`config.mk`:
```
export PLATFORM = asap7
export DESIGN_NAME = regfile_sweep
export DESIGN_NICKNAME = d
export VERILOG_FILES = /design/src/rtl/regfile_sweep.sv
export SDC_FILE = /design/constraint.sdc
export NUM_CORES = 1
export LEC_CHECK = 0
export ABC_CLOCK_PERIOD_IN_PS = 470
export BUFFER_PORTS_ARGS = -buffer_cell BUFx2_ASAP7_75t_R
export CAP_MARGIN = 5
export CORE_AREA = 1 1 48.1 48.3
export CORNER = TC
export DETAILED_ROUTE_END_ITERATION = 8
export DIE_AREA = 0 0 49.1 49.3
export GPL_ROUTABILITY_DRIVEN = 0
export PLACE_DENSITY = 0.6
export SYNTH_ARGS = -nofsm -noshare
export SYNTH_HDL_FRONTEND = slang
export SYNTH_SLANG_ARGS = --single-unit
```
`constraint.sdc`:
```
# times in ps, capacitances in fF
create_clock -name clk -period 470 [get_ports clk]
set_input_delay 47 -clock clk [delete_from_list [all_inputs] [get_ports clk]]
set_output_delay 47 -clock clk [all_outputs]
set_load 1 [all_outputs]
```
`src/rtl/regfile_sweep.sv`:
```
// regfile_sweep: DEPTH x WIDTH register file with two combinational read
// ports, one synchronous write port, optional hardwired-zero r0, optional
// write-to-read bypass, and a sweep FSM that zeroes the array after reset
// or on a clear request, holding ready low until the array is clean.
module regfile_sweep #(
  parameter int unsigned WIDTH    = 32,
  parameter int unsigned DEPTH    = 32,
  parameter int unsigned AW       = $clog2(DEPTH),
  parameter int unsigned ZERO_REG = 1,
  parameter int unsigned BYPASS   = 1
) (
  input  logic             clk,
  input  logic             rst,
  input  logic             clear,
  input  logic [AW-1:0]    readreg1,
  input  logic [AW-1:0]    readreg2,
  input  logic [AW-1:0]    writereg,
  input  logic [WIDTH-1:0] writedata,
  input  logic             RegWrite,
  output logic [WIDTH-1:0] readdata1,
  output logic [WIDTH-1:0] readdata2,
  output logic             ready
);

  // One extra bit so DEPTH itself is representable when DEPTH == 2**AW.
  localparam logic [AW:0]   DEPTH_X  = (AW+1)'(DEPTH);
  localparam logic [AW-1:0] LAST_IDX = AW'(DEPTH - 1);

  typedef enum logic {
    ST_CLEAR = 1'b0,
    ST_RUN   = 1'b1
  } state_e;

  state_e          state_q, state_d;
  logic [AW-1:0]   ptr_q, ptr_d;
  logic            ready_q, ready_d;

  logic [WIDTH-1:0] mem_q [DEPTH];

  logic             mem_we_c;
  logic [AW-1:0]    mem_waddr_c;
  logic [WIDTH-1:0] mem_wdata_c;
  logic             wr_legal_c;

  // Index lies inside the array (non-power-of-two DEPTH must not alias).
  function automatic logic in_range(input logic [AW-1:0] idx);
    return ({1'b0, idx} < DEPTH_X);
  endfunction

  // Index names the hardwired-zero register.
  function automatic logic is_zero_reg(input logic [AW-1:0] idx);
    return (ZERO_REG != 0) && (idx == '0);
  endfunction

  // Value seen on one read port, in priority order.
  function automatic logic [WIDTH-1:0] read_port(input logic [AW-1:0] idx);
    logic [WIDTH-1:0] val;
    val = '0;
    if (!ready_q || !in_range(idx) || is_zero_reg(idx)) begin
      val = '0;
    end else if ((BYPASS != 0) && wr_legal_c && (writereg == idx)) begin
      val = writedata;
    end else begin
      val = mem_q[idx];
    end
    return val;
  endfunction

  // A write that will actually land in the array on the next edge.
  always_comb begin
    wr_legal_c = (state_q == ST_RUN) && RegWrite && !clear &&
                 in_range(writereg) && !is_zero_reg(writereg);
  end

  // Sweep FSM next-state and array write-port selection.
  always_comb begin
    state_d     = state_q;
    ptr_d       = ptr_q;
    ready_d     = ready_q;
    mem_we_c    = 1'b0;
    mem_waddr_c = ptr_q;
    mem_wdata_c = '0;
    unique case (state_q)
      ST_CLEAR: begin
        mem_we_c    = 1'b1;
        mem_waddr_c = ptr_q;
        if (clear) begin
          ptr_d = '0;
        end else if (ptr_q == LAST_IDX) begin
          state_d = ST_RUN;
          ready_d = 1'b1;
        end else begin
          ptr_d = ptr_q + AW'(1);
        end
      end
      ST_RUN: begin
        if (clear) begin
          state_d = ST_CLEAR;
          ptr_d   = '0;
          ready_d = 1'b0;
        end else if (wr_legal_c) begin
          mem_we_c    = 1'b1;
          mem_waddr_c = writereg;
          mem_wdata_c = writedata;
        end
      end
      default: begin
        state_d = ST_CLEAR;
        ptr_d   = '0;
        ready_d = 1'b0;
      end
    endcase
  end

  // FSM state, sweep pointer and ready flag.
  always_ff @(posedge clk or posedge rst) begin
    if (rst) begin
      state_q <= ST_CLEAR;
      ptr_q   <= '0;
      ready_q <= 1'b0;
    end else begin
      state_q <= state_d;
      ptr_q   <= ptr_d;
      ready_q <= ready_d;
    end
  end

  // Array storage; not reset, and no write lands while rst is held.
  always_ff @(posedge clk) begin
    if (mem_we_c && !rst) begin
      mem_q[mem_waddr_c] <= mem_wdata_c;
    end
  end

  // Combinational read ports.
  always_comb begin
    readdata1 = read_port(readreg1);
    readdata2 = read_port(readreg2);
  end

  assign ready = ready_q;

endmodule

```
==> results.toml, run 1 <==
[grt]
grt_max_degree = 114
grt_pass1_vias = 58500
grt_pass1_wl_um = 40000
track_usage_pct = 13.8
grt_remaining_overflow = 0

[routing]
drtIter0Drc = 1537
drc = 0
wl_m4_um = 3640
ant_nets = 0
vias_per_cell = 9.30
wl_um = 29200
m3_length_um = 14500
m2_length_um = 10100
first_pass_iters = 4
vias = 71100
post_drt_wl_per_cell_um = 3.82

[worst_setup_path]
path_class = "primary input to primary output"
r2r_cells = 9
crit_fanout = 25
crit_arrival_ps = 421
critPathRequiredTime_ps = 423
critPathLaunchType = "primary input"
endpoint_kind = "primary output"

[yosys]
synth-simple-area-share_pct = 26.4
yosysSeqAreaShare_pct = 34.2
synth_xor_xnor_area_share_pct = 0.218
synth_ff_type = "DFFHQNx1"
ys_warn_count = 1
syn_area_per_cell_um2 = 0.119
async_reset_ff_share_pct = 0.679
yosys.area_share.adder_pct = 0
syn_inst = 7381
syn_area_um2 = 881
synth_compound_area_share_pct = 29.5
synth-seq-cells = 1031
synth_comb_area_leader = "compound AO/OA/AOI/OAI gates"
synth_cell_types = 38

[hold_path]
hp-class = "primary input to register"
hold_depth = 4

[cells_and_area]
finalNonFillerCells = 7652
area_delta_synth_final_pct = 4.21
n_antenna_cell = 0
layout.nets = 7217
drive_gt1_share_pct = 37.6
final_util_pct = 41.6
fill_cells = 10600

[timing]
rsz0062_at_grt = "false"
finalHoldViolCount = 0
drv_slew = 0
setup-tns-final_ps = 0
period_share_pct = 99.6
clock-skew-final_ps = 11.9
max_slew.worst_pin.slew_ps = 226
slew_headroom_pct = 29.3
setup_viol = 0
fmax_ghz = 2.14
period_needed_ps = 468

[pwr]
total_leakage_power_uw = 0.936
p_per_area_mw_per_mm2 = 7610
peakVddDrop_v = 0.00480

[clock_network]
clockRootBuffer = "BUFx16f"
cts.htree.levels = 2
clockBufferDepth = 3
path_clk_slew_ps = 17
clk_latency_ps = 101
cts_buffers = 58
cts_sinks = 1031
cts_tree = "built"

[floorplanning]
die_area_mm2 = 0.00242
die_y_um = 49.3
num_rows = 174
die_w_um = 49.1
ios = 116
start_util_pct = 39.9
core_region_area_mm2 = 0.00221

[run_status]
status = "finished clean"

[placed_design]
dp_cells = 7530
numPortBuffers = 115
dp_hpwl_um = 18700

[run]
max_cap_viol_count = 0
[path summary, 6_finish.rpt]
kind                               start            end  slack, ps
max                          readreg2[2]  readdata2[11]          2
min                        writedata[20]  mem_q[31][20]         16
max reg2reg                      state_q   mem_q[13][1]          5
min reg2reg                 mem_q[0][15]   mem_q[0][15]         55
max in group asynchronous            rst       ptr_q[3]        418
min in group asynchronous            rst       ptr_q[0]         25
[area by class of cell]
class / instances / area, µm² / share of cell area [%]
clock buffers: 91 / 32.0 / 3.49
clock inverters: 19 / 2.92 / 0.318
inverters: 517 / 22.8 / 2.48
multi-input cells: 5073 / 495 / 53.9
flip-flops and latches: 1031 / 301 / 32.8
well taps: 436 / 12.7 / 1.38
tie cells: 7 / 0.306 / 0.0333
repair buffers: 478 / 51.2 / 5.58
[registers in the layout, summed over array words and instances (netlist names)]
register  cells
mem_q      1024
ptr_q         5
ready         1
state_q       1
[per-stage QoR]
| step | hold slack (ps) | instance area (µm²) | setup WS, ps | power [µW] |
|---|---|---|---|---|
| 4_1_cts | 1.92 | 918 | 0.617 | 6980 |
| 6_report | 16.3 | 918 | 2.08 | 6990 |
| 2_1_floorplan | 41.8 | 881 | 110 | 4240 |
| 3_3_place_gp | 54.5 | 882 | 17.1 | 4480 |
| 5_1_grt | 9.93 | 918 | 1.84 | 7110 |
| 3_5_place_dp | 54.5 | 882 | 14.5 | 4480 |
[synth_stat cells (16+ instances only)]
cell | instances | area (µm²)
AO21x1 | 451 | 39.5
AND3x1 | 340 | 29.7
BUFx3 | 71 | 6.21
OA21x2 | 931 | 95.0
BUFx4f | 18 | 2.10
AOI22x1 | 106 | 15.5
AOI21x1 | 16 | 1.87
INVx1 | 517 | 22.6
OA211x2 | 832 | 97.0
OR3x1 | 326 | 28.5
OR5x1 | 26 | 3.03
BUFx2 | 604 | 44.0
OA33x2 | 54 | 7.87
NOR2x1 | 77 | 6.74
BUFx6f | 61 | 8.89
AND2x2 | 266 | 23.3
DFFHQNx1 | 1024 | 299
NAND2x1 | 1585 | 139
[layer usage]
layer / share of wire [%] / vias up / GRT usage, %
M1: - / 24800 / -
M6: 0.014 / 4 / 0
M3: 50 / 5665 / 29.5
M5: 3.1 / 14 / 2.80
M7: 0.0068 / - / 0
M2: 35 / 40200 / 31.3
M4: 12 / 521 / 3.26
[logic make-up after synthesis]
group | Yosys count
XOR/XNOR | 12
AO/OA/AOI/OAI | 2413
other | 1
flip-flops | 1031
buffers and inverters | 1276
AND/OR/NAND/NOR | 2648
[worst max-delay path, cell delays in order]
cell and delay, ps:
BUFx2 33, NOR2x1 33, AND2x2 78, OA211x2 72
OR3x1 31, OA33x2 50, OA211x2 38, BUFx2 21
[cells in the final DEF (no fill, tap or decap), types with 21 or more instances in the layout]
master	n
BUFx3	193
OR3x1	326
AO21x1	450
AND2x2	266
INVx1	510
BUFx10	21
OA21x2	931
NOR2x1	75
BUFx24	64
BUFx2	123
OR5x1	26
OA33x2	54
DFFHQNx1	1024
OA211x2	832
BUFx6f	149
NAND2x1	1584
AND3x1	338
AOI22x1	106
[power breakdown]
part           switching [µW]  internal, µW
clock network            1030          1540
logic                     600           693
registers                 204          2920
[repair_timing]
item / 4_1_cts / 5_1_grt
hold endpoints to repair: 21 / 0
pin swaps: 2 / 3
hold buffers: 9 / 0
gates resized for setup: 8 / 2
endpoints found under the setup margin: 64 / 4
setup buffers: 3 / 0
No activity file was read; power rests on OpenSTA's default activity.
==> run 2: changes to the inputs <==
==> constraint.sdc (replaced) <==
# times in ps, capacitances in fF
create_clock -name clk -period 470 [get_ports clk]
set_input_delay 70.5 -clock clk [delete_from_list [all_inputs] [get_ports clk]]
set_output_delay 70.5 -clock clk [all_outputs]
set_load 1 [all_outputs]
==> run 2 against run 1 <==
The flow now finishes with violations (negative setup slack). Highest routed layer is now M6. Count of clock-buffer cells in the layout is 1 higher. Via count is 2.0% higher. Critical endpoint is now readdata1[15]. Combinational power rose by 4%.
==> results.toml, run 2 (same netlist as run 1, synthesis figures left out) <==
[cells_and_area]
area_delta_synth_final_pct = 6.60
n_antenna_cell = 0
final_util_pct = 42.5
multi_input_area_um2 = 495
drive_gt1_share_pct = 39.0
reg_top3 = "mem_q x1024, ptr_q x5"
final-seq-area_um2 = 301
largest_reg_flops = 1024
fill_cells = 10600
finalNonFillerCells = 7816
top_register = "mem_q"
final_cell_mix = "NAND2x1, DFFHQNx1, OA21x2"
layout.nets = 7386
final_area_um2 = 939
layout_commonest_cell = "NAND2x1"

[routing]
drtIter0Drc = 1793
maxUsedRoutingLayer = "M6"
m3_length_um = 14700
ant_nets = 0
vias = 72600
wl_um = 29700
m2_length_um = 10300
post_drt_wl_per_cell_um = 3.80
first_pass_iters = 6
wl_m4_um = 3640
vias_per_cell = 9.28
drc = 0

[placed_design]
numPortBuffers = 115
dp_hpwl_um = 20000
dpl-instance-area_um2 = 902
dp_cells = 7681

[clock_network]
cts_tree = "built"
path_clk_slew_ps = 17
clockRootBuffer = "BUFx16f"
clk_latency_ps = 99
cts_buffers = 57
cts_sinks = 1031
cts.htree.levels = 2
clockBufferDepth = 3

[floorplanning]
num_rows = 174
die_y_um = 49.3
start_util_pct = 39.9
die_area_mm2 = 0.00242
core_region_area_mm2 = 0.00221
die_w_um = 49.1
ios = 116

[pwr]
peakVddDrop_v = 0.00452
total_power_uw = 6900
p_per_area_mw_per_mm2 = 7350
total_leakage_power_uw = 0.980

[timing]
max_slew.worst_pin.slew_ps = 155
setup-tns-final_ps = -151
slew_headroom_pct = 51.5
clock-skew-final_ps = 9.51
finalHoldViolCount = 0
drv_slew = 0
fmax_ghz = 2.03
period_share_pct = 105
period_needed_ps = 492
layout_setup_ws_ps = -21.8
setup_viol = 22
rsz0062_at_grt = "true"

[grt]
grt_max_degree = 75
grt_remaining_overflow = 0
grt_pass1_wl_um = 40400
grt_pass1_vias = 58900
track_usage_pct = 13.9

[hold_path]
hp-class = "primary input to register"

[run_status]
status = "complete, but fails checks"
failed_checks = "negative setup slack"

[run]
max_cap_viol_count = 0

[worst_setup_path]
crit_arrival_ps = 421
critPathRequiredTime_ps = 400
endpoint_kind = "primary output"
crit_fanout = 54
critPathLaunchType = "primary input"
path_class = "primary input to primary output"
-- run 2: report_power, final --
part	switching [µW]	total (µW)	internal, µW
logic	612	1340	726
registers	205	3130	2920
clock network	988	2440	1450
-- run 2: final cells by class --
class / instances / share of cell area [%]
clock buffer: 92 / 3.26
clock inverter: 12 / 0.133
inverter: 517 / 2.43
multi-input combinational: 5073 / 52.7
sequential: 1031 / 32.1
tap: 436 / 1.35
tie: 7 / 0.0326
timing repair buffer: 648 / 8.01
-- run 2: final timing paths --
| check | startpoint | endpoint | slack, ps | depth (start not counted) |
|---|---|---|---|---|
| setup / recovery | readreg1[0] | readdata1[15] | -22 | 8 |
| setup reg to reg | state_q | mem_q[0][10] | 59 | 12 |
| max in group asynchronous | rst | ptr_q[1] | 419 | 4 |
| hold reg to reg | mem_q[0][3] | mem_q[0][3] | 55 | 1 |
| min in group asynchronous | rst | state_q | 25 | 4 |
| hold / removal | clear | ptr_q[4] | 22 | 4 |
-- run 2: worst max-delay path: stages --
cell     delay, ps
BUFx8           24
BUFx6f          42
OA211x2         63
OR3x1           31
AND3x1          19
OA33x2          49
OA211x2         36
BUFx2           21
-- run 2: metal layers --
layer / vias to the layer above / GRT usage, %
M3: 5823 / 29.8
M7: - / 0
M2: 41000 / 31.7
M1: 25100 / -
M5: 2 / 2.84
M6: 0 / 0
M4: 613 / 3.22
-- run 2: metrics by stage --
step                hold WS (ps)  setup WS [ps]
global placement            54.2           4.41
global route                15.9          -8.18
floorplan                   52.4           62.6
CTS                         8.04          -5.43
detailed placement          54.0          0.375
finish                      21.6          -21.8
-- run 2: timing repair --
item,4_1_cts,5_1_grt
pin swaps,4,11
hold buffers,4,0
setup buffers,4,19
endpoints found under the hold margin,9,0
gates cloned,0,5
gates resized for setup,14,40
endpoints found under the setup margin,59,43
